==> src/rtl/mem_bus_arbiter_if.sv <==
// mem_bus_arbiter_if: pipeline request/response and shared memory bus signals of mem_bus_arbiter
interface mem_bus_arbiter_if;
  logic        flush;
  logic        if_req;
  logic [31:0] if_addr;
  logic        mem_req;
  logic        mem_we;
  logic [31:0] mem_addr;
  logic [31:0] mem_wdata;
  logic [3:0]  mem_wstrb;
  logic        bus_ready;
  logic [31:0] bus_rdata;
  logic        bus_req;
  logic        bus_we;
  logic [31:0] bus_addr;
  logic [31:0] bus_wdata;
  logic [3:0]  bus_wstrb;
  logic        if_valid;
  logic        mem_valid;
  logic [31:0] if_rdata;
  logic [31:0] mem_rdata;
  logic        if_stall_req;
  logic        mem_stall_req;
  logic        bus_err;
  modport master (
    input  flush, if_req, if_addr, mem_req, mem_we, mem_addr, mem_wdata, mem_wstrb,
    input  bus_ready, bus_rdata,
    output bus_req, bus_we, bus_addr, bus_wdata, bus_wstrb,
    output if_valid, mem_valid, if_rdata, mem_rdata, if_stall_req, mem_stall_req, bus_err
  );
  modport slave (
    output flush, if_req, if_addr, mem_req, mem_we, mem_addr, mem_wdata, mem_wstrb,
    output bus_ready, bus_rdata,
    input  bus_req, bus_we, bus_addr, bus_wdata, bus_wstrb,
    input  if_valid, mem_valid, if_rdata, mem_rdata, if_stall_req, mem_stall_req, bus_err
  );
endinterface

==> src/rtl/mem_bus_arbiter.sv <==
// mem_bus_arbiter: IF/MEM arbiter for one shared memory bus; ARB_TIMEOUT_EN adds a bus-ready watchdog
module mem_bus_arbiter #(
  parameter int TIMEOUT = 16
) (
  input logic               clk,
  input logic               reset,
  mem_bus_arbiter_if.master arb
);
  localparam logic [1:0] IDLE = 2'd0;
  localparam logic [1:0] BUSY = 2'd1;
  localparam logic [1:0] DONE = 2'd2;
  logic [1:0] state;
  logic owner;
  logic last_grant;
  logic cancel;
  logic if_pend;
  logic grant;
  logic grant_mem;
  logic cancel_n;
  logic fin;
  logic tmo;
  if (TIMEOUT < 2 || TIMEOUT > 255) begin : g_bad_timeout
    $error("mem_bus_arbiter: TIMEOUT must be within 2..255");
  end
  // owner / last_grant: 0 = IF, 1 = MEM
  assign if_pend   = arb.if_req & ~arb.flush;
  assign grant     = if_pend | arb.mem_req;
  assign grant_mem = arb.mem_req & (~if_pend | ~last_grant);
  assign cancel_n  = cancel | (arb.flush & ~owner & (state != IDLE));
  assign fin       = (state == BUSY) & (arb.bus_ready | tmo);
  assign arb.if_valid      = (state == DONE) & ~owner & ~cancel;
  assign arb.mem_valid     = (state == DONE) & owner;
  assign arb.if_stall_req  = arb.if_req & ~arb.if_valid;
  assign arb.mem_stall_req = arb.mem_req & ~arb.mem_valid;
`ifdef ARB_TIMEOUT_EN
  logic [7:0] cnt;
  logic err;
  assign tmo = (state == BUSY) & ~arb.bus_ready & (cnt == 8'(TIMEOUT - 1));
  always_ff @(posedge clk) begin
    cnt <= (reset | (state != BUSY) | arb.bus_ready) ? 8'd0 : cnt + 8'd1;
    err <= ~reset & tmo;
  end
  assign arb.bus_err = err;
`else
  assign tmo = 1'b0;
  assign arb.bus_err = 1'b0;
`endif
  // a timed-out transaction completes with zero read data
  always_ff @(posedge clk) begin
    if (reset) begin
      state         <= IDLE;
      owner         <= 1'b0;
      last_grant    <= 1'b0;
      cancel        <= 1'b0;
      arb.bus_req   <= 1'b0;
      arb.bus_we    <= 1'b0;
      arb.bus_addr  <= '0;
      arb.bus_wdata <= '0;
      arb.bus_wstrb <= '0;
      arb.if_rdata  <= '0;
      arb.mem_rdata <= '0;
    end else if (state == IDLE) begin
      cancel <= 1'b0;
      if (grant) begin
        state         <= BUSY;
        owner         <= grant_mem;
        last_grant    <= grant_mem;
        arb.bus_req   <= 1'b1;
        arb.bus_we    <= grant_mem & arb.mem_we;
        arb.bus_addr  <= grant_mem ? arb.mem_addr : arb.if_addr;
        arb.bus_wdata <= grant_mem ? arb.mem_wdata : 32'd0;
        arb.bus_wstrb <= grant_mem ? arb.mem_wstrb : 4'd0;
      end
    end else if (state == BUSY) begin
      cancel <= cancel_n;
      if (fin) begin
        state       <= DONE;
        arb.bus_req <= 1'b0;
        if (owner & ~arb.bus_we)
          arb.mem_rdata <= arb.bus_ready ? arb.bus_rdata : 32'd0;
        if (~owner & ~cancel_n)
          arb.if_rdata <= arb.bus_ready ? arb.bus_rdata : 32'd0;
      end
    end else begin
      state  <= IDLE;
      cancel <= 1'b0;
    end
  end
endmodule

==> src/flat_wrapper.sv <==
// flat-port wrapper written by rule: the top's interface ports become plain ports
module mem_bus_arbiter_flat 
#(
  parameter int TIMEOUT = 16
)
  (clk, reset, arb_flush, arb_if_req, arb_if_addr, arb_mem_req, arb_mem_we, arb_mem_addr, arb_mem_wdata, arb_mem_wstrb, arb_bus_ready, arb_bus_rdata, arb_bus_req, arb_bus_we, arb_bus_addr, arb_bus_wdata, arb_bus_wstrb, arb_if_valid, arb_mem_valid, arb_if_rdata, arb_mem_rdata, arb_if_stall_req, arb_mem_stall_req, arb_bus_err);
  mem_bus_arbiter_if arb_i ();
  input logic clk;
  input logic reset;
  input wire logic [$bits(arb_i.flush)-1:0] arb_flush;
  input wire logic [$bits(arb_i.if_req)-1:0] arb_if_req;
  input wire logic [$bits(arb_i.if_addr)-1:0] arb_if_addr;
  input wire logic [$bits(arb_i.mem_req)-1:0] arb_mem_req;
  input wire logic [$bits(arb_i.mem_we)-1:0] arb_mem_we;
  input wire logic [$bits(arb_i.mem_addr)-1:0] arb_mem_addr;
  input wire logic [$bits(arb_i.mem_wdata)-1:0] arb_mem_wdata;
  input wire logic [$bits(arb_i.mem_wstrb)-1:0] arb_mem_wstrb;
  input wire logic [$bits(arb_i.bus_ready)-1:0] arb_bus_ready;
  input wire logic [$bits(arb_i.bus_rdata)-1:0] arb_bus_rdata;
  output wire logic [$bits(arb_i.bus_req)-1:0] arb_bus_req;
  output wire logic [$bits(arb_i.bus_we)-1:0] arb_bus_we;
  output wire logic [$bits(arb_i.bus_addr)-1:0] arb_bus_addr;
  output wire logic [$bits(arb_i.bus_wdata)-1:0] arb_bus_wdata;
  output wire logic [$bits(arb_i.bus_wstrb)-1:0] arb_bus_wstrb;
  output wire logic [$bits(arb_i.if_valid)-1:0] arb_if_valid;
  output wire logic [$bits(arb_i.mem_valid)-1:0] arb_mem_valid;
  output wire logic [$bits(arb_i.if_rdata)-1:0] arb_if_rdata;
  output wire logic [$bits(arb_i.mem_rdata)-1:0] arb_mem_rdata;
  output wire logic [$bits(arb_i.if_stall_req)-1:0] arb_if_stall_req;
  output wire logic [$bits(arb_i.mem_stall_req)-1:0] arb_mem_stall_req;
  output wire logic [$bits(arb_i.bus_err)-1:0] arb_bus_err;
  assign arb_i.flush = arb_flush;
  assign arb_i.if_req = arb_if_req;
  assign arb_i.if_addr = arb_if_addr;
  assign arb_i.mem_req = arb_mem_req;
  assign arb_i.mem_we = arb_mem_we;
  assign arb_i.mem_addr = arb_mem_addr;
  assign arb_i.mem_wdata = arb_mem_wdata;
  assign arb_i.mem_wstrb = arb_mem_wstrb;
  assign arb_i.bus_ready = arb_bus_ready;
  assign arb_i.bus_rdata = arb_bus_rdata;
  assign arb_bus_req = arb_i.bus_req;
  assign arb_bus_we = arb_i.bus_we;
  assign arb_bus_addr = arb_i.bus_addr;
  assign arb_bus_wdata = arb_i.bus_wdata;
  assign arb_bus_wstrb = arb_i.bus_wstrb;
  assign arb_if_valid = arb_i.if_valid;
  assign arb_mem_valid = arb_i.mem_valid;
  assign arb_if_rdata = arb_i.if_rdata;
  assign arb_mem_rdata = arb_i.mem_rdata;
  assign arb_if_stall_req = arb_i.if_stall_req;
  assign arb_mem_stall_req = arb_i.mem_stall_req;
  assign arb_bus_err = arb_i.bus_err;
  mem_bus_arbiter #(.TIMEOUT(TIMEOUT)) u_core (.clk(clk), .reset(reset), .arb(arb_i));
endmodule
==> config.mk <==
export PLATFORM = ihp-sg13g2
export DESIGN_NAME = mem_bus_arbiter_flat
export DESIGN_NICKNAME = d
export VERILOG_FILES = /design/src/rtl/mem_bus_arbiter_if.sv /design/src/rtl/mem_bus_arbiter.sv /design/src/flat_wrapper.sv
export SDC_FILE = /design/constraint.sdc
export NUM_CORES = 1
export LEC_CHECK = 0
export ABC_AREA = 1
export BUFFER_PORTS_ARGS = -buffer_cell sg13g2_buf_2
export CORE_ASPECT_RATIO = 0.5
export CORE_UTILIZATION = 52
export CTS_BUF_LIST = sg13g2_buf_8
export DETAILED_ROUTE_END_ITERATION = 7
export MAX_ROUTING_LAYER = Metal4
export PLACE_DENSITY = 0.81
export SYNTH_ARGS = -nofsm -noshare
export SYNTH_HDL_FRONTEND = slang
export SYNTH_SLANG_ARGS = --single-unit
==> constraint.sdc <==
create_clock -name clk -period 1.11 [get_ports clk]
set_input_delay 0.0555 -clock clk [delete_from_list [all_inputs] [get_ports clk]]
set_output_delay 0.0555 -clock clk [all_outputs]
set_load 0.03 [all_outputs]
==> impl_metrics.ini, run 1 <==
[placement]
gp_congestion = 0.730
pre_cts_slack_ps = -40.1
dpl.hpwl_mm = 25.6
placed_area_sq_um = 16200
port_buffers = 276

[logic_synthesis]
synth.distinct_cells = 18
ys_seq_area_share_pct = 55.5
ys_top_cells_by_count = nand2_1, dfrbpq_1, nor2_1
syn_avg_cell_area_sq_um = 15.2
ys.flop_type = dfrbpq_1
yosys_warnings = 1
synthesis.area_sq_um = 12200
yosysTopAreaCell = dfrbpq_1
ys_ff_latch = 138
netlist_instances = 802
yosysMostFrequentCell = nand2_1
yosys-top-cells-area = dfrbpq_1, nand2_1, nor2_1
yosysTopAreaCellShare_pct = 55.5

[critical_path]
max_stage_delay_ps = 200
crit_type = reg -> reg
arrival_ps = 1280
cp-end-kind = register
worstPathCellList = inv_4 > nand3_1 > buf_4 > buf_1 > nor2_2 > buf_8 > buf_16 > nor2_1 > nor3_1
crit_required_ps = 1260
cp_max_fo = 8
worst_path_max_delay_cell = dfrbpq_2
critPathLaunchType = register

[pwr]
power.leakage_nw = 407
pwr-share-comb_pct = 14.8
vdd_drop_max_mv = 18.7
switching_power_w = 0.00300
p_per_area_nw_per_um2 = 749
p_seq_share_pct = 50.9
clkPwrFrac_pct = 34.3
intPower_w = 0.0114
p_sw_share_pct = 20.9

[clocking]
path_clk_slew_ps = 30
cts_max_path_buffers = 3
cts_sinks = 138
h-tree-depth = 5
root_buffer = buf_8
cts_tree = done
clk-insertion-delay-late_ps = 300
numCtsBuffers = 49

[cells_and_area]
fill_cells = 818
drive_gt1_share_pct = 29.4
fin_area_sq_um = 19200
final_util_pct = 84.0
diodes = 0
nets = 1545
syn_to_final_growth_pct = 57.5

[sta]
final-hold-violation-count = 0
fin_ws_ps = -22.9
slew_headroom_pct = 89.9
final_max_slew_viol_count = 0
drv_fanout = 1
setup_viol = 1
period_minus_slack_ps = 1130
fin_worst_skew_ps = 6.81
worstMarginPinSlew_ps = 254
max_freq_mhz = 883
post-route-period-util_pct = 102

[floorplanning]
die_w_um = 251
dieArea_sq_um = 36000
initial_utilization_pct = 53.3
dieHeight_um = 143
ios = 278
n_tap_cell = 0
design.core.area_sq_um = 22900
num_rows = 28

[drt]
drc = 0
vias = 7890
drt_iter0_drc = 798
wl_mm = 37.9
routed_via_density = 5.58
ant_nets = 0
wl_per_cell_um = 26.8
dr_wl_metal4_mm = 3.60
first_pass_iters = 5
wl_metal2_mm = 21.2
metal3_length_mm = 13.1

[outcome]
violations = max-fanout violations, negative setup slack
status = finished, violations left

[grt]
grt_max_degree = 17
grt_pass1_wl_mm = 54.2
grt_pass1_vias = 7724
gr-usage-all-layers_pct = 18.2
grt-ovfl-total = 0
antenna_found_initial = 0

[job]
maxCapViolCount = 0

[min_path]
hold_class = in -> reg
[worst paths after layout]
| check | startpoint | endpoint | slack, ps | cells past startpoint |
|---|---|---|---|---|
| worst max-delay path | u_core.state[1] | u_core.arb.mem_rdata[18] | -20 | 9 |
| worst min-delay path | arb_if_addr[25] | u_core.arb.bus_addr[25] | 10 | 4 |
| worst max register to register | u_core.state[1] | u_core.arb.mem_rdata[18] | -20 | 9 |
| worst min register to register | u_core.arb.mem_rdata[5] | u_core.arb.mem_rdata[5] | 300 | 2 |
[stage by stage]
stage | total power [W] | hold WS (ps) | setup TNS (ps) | instances
floorplan | 0.00837 | 137 | 0 | 939
global placement | 0.00912 | 214 | 0 | 1258
detailed placement | 0.00917 | 220 | -141 | 1258
CTS | 0.0142 | 1.94 | -2.31 | 1400
global route | 0.0149 | -2.67 | -1970 | 1414
finish | 0.0144 | 12.7 | -22.9 | 1414
[timing repair]
action | CTS | global route
hold buffers | 76 | 1
pin swaps | 0 | 31
gates resized for setup | 4 | 67
endpoints found under the setup margin | 23 | 121
setup buffers | 7 | 14
endpoints found under the hold margin | 75 | 1
[critical path, delay by kind of cell (launching register included)]
family	cells	cell delay, ps
flip-flops	1	200
AND/OR/NAND/NOR	4	370
buffers and inverters	5	420
[cell type report]
| cell class | instances | area [sq um] | share of cell area, % |
|---|---|---|---|
| Multi-Input combinational cell | 557 | 4840 | 25.2 |
| Clock buffer | 49 | 1160 | 6.02 |
| Inverter | 39 | 223 | 1.16 |
| Tie cell | 139 | 1010 | 5.25 |
| Timing Repair Buffer | 482 | 5160 | 26.9 |
| Clock inverter | 10 | 54.4 | 0.284 |
| Sequential cell | 138 | 6760 | 35.2 |
[flip-flops by register name, indices dropped and copies added, names as in the netlist]
name                  cells
u_core.arb.bus_addr      32
u_core.owner              1
u_core.arb.mem_rdata     32
u_core.arb.bus_wdata     32
u_core.arb.bus_we         1
u_core.state              2
u_core.arb.bus_wstrb      4
u_core.arb.if_rdata      32
u_core.arb.bus_req        1
u_core.cancel             1
[power groups by stage]
| stage | Combinational (W) | Sequential (W) | Clock [W] |
|---|---|---|---|
| after CTS | 0.00200 | 0.00731 | 0.00493 |
| after detailed placement | 0.00181 | 0.00736 | 0 |
| after floorplan | 0.000733 | 0.00764 | 0 |
| after global routing | 0.00229 | 0.00734 | 0.00522 |
| after global placement | 0.00177 | 0.00735 | 0 |
| final | 0.00213 | 0.00732 | 0.00494 |
[logic make-up (layout without fill, tap and decap cells)]
family	count (synthesis)	in the layout	share of synthesized area, %
buffers and inverters	105	580	5.96
other	2	139	0.119
AO/OA/AOI/OAI	72	72	5.36
flip-flops	138	138	55.5
AND/OR/NAND/NOR	485	485	33.1
[cells in the final DEF, fill, tap and decap left out, drive strengths merged, types with 39 or more instances in the layout]
master and n:
nand3 69, dlygate4sd3 77, nor2b 65, dfrbpq 138
nor2 104, buf 454, a21oi 39, inv 49
tiehi 138, nand2 142
[metal layers]
| layer | GRT usage, % | up-vias | part of all wire, % |
|---|---|---|---|
| Metal2 | 35.9 | 3653 | 56 |
| Metal5 | - | - | 0 |
| Metal4 | 2.15 | 0 | 9.5 |
| Metal3 | 16.9 | 441 | 35 |
| Metal1 | - | 3796 | - |
(Power assumes the default switching activity.)
==> run 2, diff against run 1 <==
SKIP_CTS_REPAIR_TIMING = 1   (was default)
==> run 2 against run 1 <==
  * The flow still finishes with violations (max-fanout violations, negative setup slack)
  * Combinational power shrank 2%
  * Non-clock buffer count shrank 16
  * Utilization shrank 0.94 points
  * Global-route usage shrank 2.2 points
  * Hold slack lost 6.0 ps
  * Via count shrank 2.2%
  * Sequential share of layout area grew 0.39 points
  * Wire length shrank 3.4%
  * First-iteration DRC count shrank 11%
  * Critical path type is now in -> reg
  * Critical endpoint is now u_core.arb.if_rdata[17]
==> impl_metrics.ini, run 2 (synthesis results as in run 1) <==
[outcome]
status = finished, violations left
violations = max-fanout violations, negative setup slack

[cells_and_area]
final-instance-count-excl-fill = 1398
syn_to_final_growth_pct = 55.8
nets = 1529
final_cell_mix = buf_2, nand2_1, tiehi
diodes = 0
fin_area_sq_um = 19000
final_util_pct = 83.0
drive_gt1_share_pct = 28.7
final_common_cell = buf_2

[floorplanning]
n_tap_cell = 0
dieArea_sq_um = 36000
initial_utilization_pct = 53.3
die_w_um = 251
dieHeight_um = 143
ios = 278
num_rows = 28
design.core.area_sq_um = 22900

[pwr]
vdd_drop_max_mv = 17.5
power.leakage_nw = 410
total_power_w = 0.0143
p_per_area_nw_per_um2 = 756

[sta]
fin_worst_skew_ps = 8.33
setup_viol = 37
worstMarginPinSlew_ps = 245
post-route-period-util_pct = 107
drv_fanout = 1
fin_ws_ps = -80.2
period_minus_slack_ps = 1190
final-hold-violation-count = 0
slew_headroom_pct = 90.2
rsz0062_at_grt = yes
max_freq_mhz = 840
final_max_slew_viol_count = 0

[grt]
grt_pass1_wl_mm = 48.2
grt_pass1_vias = 7102
antenna_found_initial = 0
grt-ovfl-total = 0
gr-usage-all-layers_pct = 16.0
grt_max_degree = 17

[critical_path]
reg2regPathDepth = 9
worstReg2RegEnd = u_core.arb.if_rdata[17]
r2r_slack_ps = -70
crit_required_ps = 1290
arrival_ps = 1370
cp-end-kind = register
r2r-start = u_core.state[1]
cp_max_fo = 8
critPathLaunchType = input port
crit_type = in -> reg

[placement]
gp_congestion = 0.730
port_buffers = 276
placed_area_sq_um = 16200
dpl.cell_count = 1258
dpl.hpwl_mm = 25.6

[min_path]
hp-start = arb_if_addr[16]
hold_class = in -> reg
min_path_cells = 4
min_delay_worst_endpoint = u_core.arb.bus_addr[16]

[clocking]
cts_sinks = 138
h-tree-depth = 5
root_buffer = buf_8
path_clk_slew_ps = 30
clk-insertion-delay-late_ps = 300
cts_max_path_buffers = 3
numCtsBuffers = 49
cts_tree = done

[drt]
vias = 7715
drt_iter0_drc = 714
routed_via_density = 5.52
wl_per_cell_um = 26.2
ant_nets = 0
first_pass_iters = 5
wl_mm = 36.6
drc = 0

[job]
maxCapViolCount = 0
## run 2: through the flow
stage	hold WS [ps]	worst slack [ps]	setup TNS, ps
floorplan	137	135	0
global placement	214	42.7	0
detailed placement	220	-40.1	-141
CTS	-90.3	-60.9	-460
global route	-4.15	-130	-4420
finish	6.72	-80.2	-696
## run 2: critical path, stage by stage
cell	delay [ps]
dlygate4sd3_1	370
buf_2	100
nand3_1	160
buf_1	120
nor2_2	80
buf_4	140
buf_4	120
nand3_1	110
nand2_1	80
nor2b_1	40
## run 2: layout make-up
type                            count  area (sq um)
Sequential cell                   138          6760
Timing Repair Buffer              466          5000
Multi-Input combinational cell    557          4780
Fill cell                         857          3880
Clock buffer                       49          1160
Tie cell                          139          1010
Inverter                           39           223
Clock inverter                     10          54.4
## run 2: worst max-delay path by stage
stage | start | to | slack, ps | cells after the start
5_1_grt | u_core.state[1] | u_core.arb.if_rdata[17] | -130 | 9
3_3_place_gp | u_core.state[1] | u_core.arb.if_rdata[4] | 40 | 7
2_1_floorplan | u_core.owner | arb_if_stall_req | 140 | 4
4_1_cts | u_core.state[1] | u_core.arb.if_rdata[27] | -60 | 7
3_5_place_dp | u_core.state[1] | u_core.arb.if_rdata[3] | -40 | 7
6_report | arb_bus_ready | u_core.arb.if_rdata[17] | -80 | 10
## run 2: power breakdown
group	switching, W	internal, W
sequential	0.000129	0.00719
clock	0.00169	0.00325
combinational	0.00117	0.000926
total	0.00298	0.0114
## run 2: layer usage
metal   part of all wire [%]  global-route usage (%)  up-vias  wire length, um
Metal5                     0                       -        -                0
Metal4                   8.7                   0.600        0             3170
Metal3                    35                    15.7      411            12900
Metal2                    56                    31.8     3538            20600
Metal1                     -                       -     3766                -
==> run 3, diff against run 2 <==
SETUP_SLACK_MARGIN = 0.15   (was default)
==> run 3 against run 2 <==
  * The flow still finishes with violations (max-fanout violations, negative setup slack)
  * Hold slack is essentially flat
  * Maximum frequency shrank 4.0%
  * First-iteration DRC count is 24% higher
  * Die area stayed put
  * Register-to-register slack worse by 60 ps
  * Critical path depth decreased by 1
  * Clock skew decreased by 1.8 ps
  * Wire length grew 21%
  * Combinational power rose by 22%
  * Design area increased by 9.0%
  * Non-clock buffer count is 22 higher
  * Critical endpoint is now u_core.arb.if_rdata[1]
  * Largest power group unchanged
==> impl_metrics.ini, run 3 (synthesis results as in run 1) <==
[outcome]
status = finished, violations left
violations = max-fanout violations, negative setup slack

[min_path]
hp-start = arb_if_addr[14]
hold_class = in -> reg
min_delay_worst_endpoint = u_core.arb.bus_addr[14]
min_path_cells = 4

[sta]
final-hold-violation-count = 0
worstMarginPinSlew_ps = 237
fin_worst_skew_ps = 6.51
setup_viol = 56
fin_ws_ps = -130
slew_headroom_pct = 90.5
drv_fanout = 1
final_max_slew_viol_count = 0
period_minus_slack_ps = 1240
post-route-period-util_pct = 112
max_freq_mhz = 807
rsz0062_at_grt = yes

[floorplanning]
initial_utilization_pct = 53.3
ios = 278
design.core.area_sq_um = 22900
dieHeight_um = 143
num_rows = 28
dieArea_sq_um = 36000
die_w_um = 251
n_tap_cell = 0

[pwr]
vdd_drop_max_mv = 12.0
power.leakage_nw = 381
p_per_area_nw_per_um2 = 723

[critical_path]
r2r-start = u_core.state[1]
r2r_slack_ps = -130
reg2regPathDepth = 9
cp-end-kind = register
crit_type = reg -> reg
crit_required_ps = 1270
cp_max_fo = 8
critPathLaunchType = register
worstReg2RegEnd = u_core.arb.if_rdata[1]
arrival_ps = 1400

[clocking]
cts_max_path_buffers = 3
root_buffer = buf_8
numCtsBuffers = 49
cts_tree = done
clk-insertion-delay-late_ps = 300
path_clk_slew_ps = 30
cts_sinks = 138
h-tree-depth = 5

[drt]
wl_per_cell_um = 31.3
wl_mm = 44.4
ant_nets = 0
drt_iter0_drc = 884
routed_via_density = 5.99
drc = 0
first_pass_iters = 5
vias = 8502

[grt]
metal3_usage_pct = 15.4
grt_util_metal4_pct = 0.438
grt-ovfl-total = 0
gr-usage-all-layers_pct = 16.1
grt_pass1_wl_mm = 48.6
grt_util_metal2_pct = 32.7
grt_pass1_vias = 7186
grt_max_degree = 17
busiest_layer = Metal2
antenna_found_initial = 0

[cells_and_area]
nets = 1551
final_common_cell = buf_2
syn_to_final_growth_pct = 69.8
diodes = 0
regArea_sq_um = 6770
fin_area_sq_um = 20700
final_util_pct = 90.5
fill_cells = 558
drive_gt1_share_pct = 39.4
multi_input_area_sq_um = 5320
final_cell_mix = buf_2, tiehi, dfrbpq_1

[placement]
gp_congestion = 0.714
placed_area_sq_um = 16300
dpl.hpwl_mm = 26.1
port_buffers = 276

[job]
maxCapViolCount = 0
run 3: changes by cell type in the layout (fill, tap and decap cells not counted), sizes merged:
cell         delta
dlygate4sd3     +4
buf            +18
run 3: where the power goes:
group	internal, W	switching, W
Sequential	0.00719	0.000155
Clock	0.00326	0.00181
Combinational	0.00118	0.00137
run 3: per-stage QoR:
stage / TNS (ps) / std cells / setup slack (ps) / hold slack, ps / total power, W
floorplan: 0 / 939 / 151 / 137 / 0.00837
global placement: 0 / 1261 / 43.1 / 219 / 0.00912
detailed placement: -3920 / 1264 / -141 / 226 / 0.00917
CTS: -5060 / 1323 / -170 / -80.9 / 0.0141
global route: -6020 / 1420 / -168 / -1.64 / 0.0153
finish: -2910 / 1420 / -130 / 6.72 / 0.0150
run 3: final cells by class:
cell class | count | share of cell area [%]
Inverter | 39 | 1.21
Multi-Input combinational cell | 557 | 25.7
Timing Repair Buffer | 488 | 29.7
Clock buffer | 49 | 5.58
Clock inverter | 10 | 0.263
Tie cell | 139 | 4.87
Sequential cell | 138 | 32.7
run 3: worst max-delay path, cell delays in order (launching register included):
cell	delay, ps
dfrbpq_2	210
inv_4	30
nand3_1	90
buf_4	110
nor2_2	150
nand2_2	110
buf_8	120
buf_16	80
nand2b_1	60
nor2b_1	130
run 3: layer usage:
layer	vias to the layer above	wire (um)	share of wire [%]
Metal2	4064	24300	55
Metal5	-	0	0
Metal1	3811	-	-
Metal4	0	4920	11
Metal3	627	15200	34
run 3: worst max-delay path by stage:
stage / startpoint / to / depth (start not counted)
global placement: u_core.owner / u_core.arb.bus_addr[19] / 6
floorplan: u_core.state[0] / u_core.arb.if_rdata[0] / 6
CTS: u_core.owner / u_core.arb.bus_wdata[23] / 7
finish: u_core.state[1] / u_core.arb.if_rdata[1] / 9
global route: u_core.state[1] / u_core.arb.if_rdata[1] / 9
detailed placement: u_core.owner / u_core.arb.bus_wdata[23] / 7
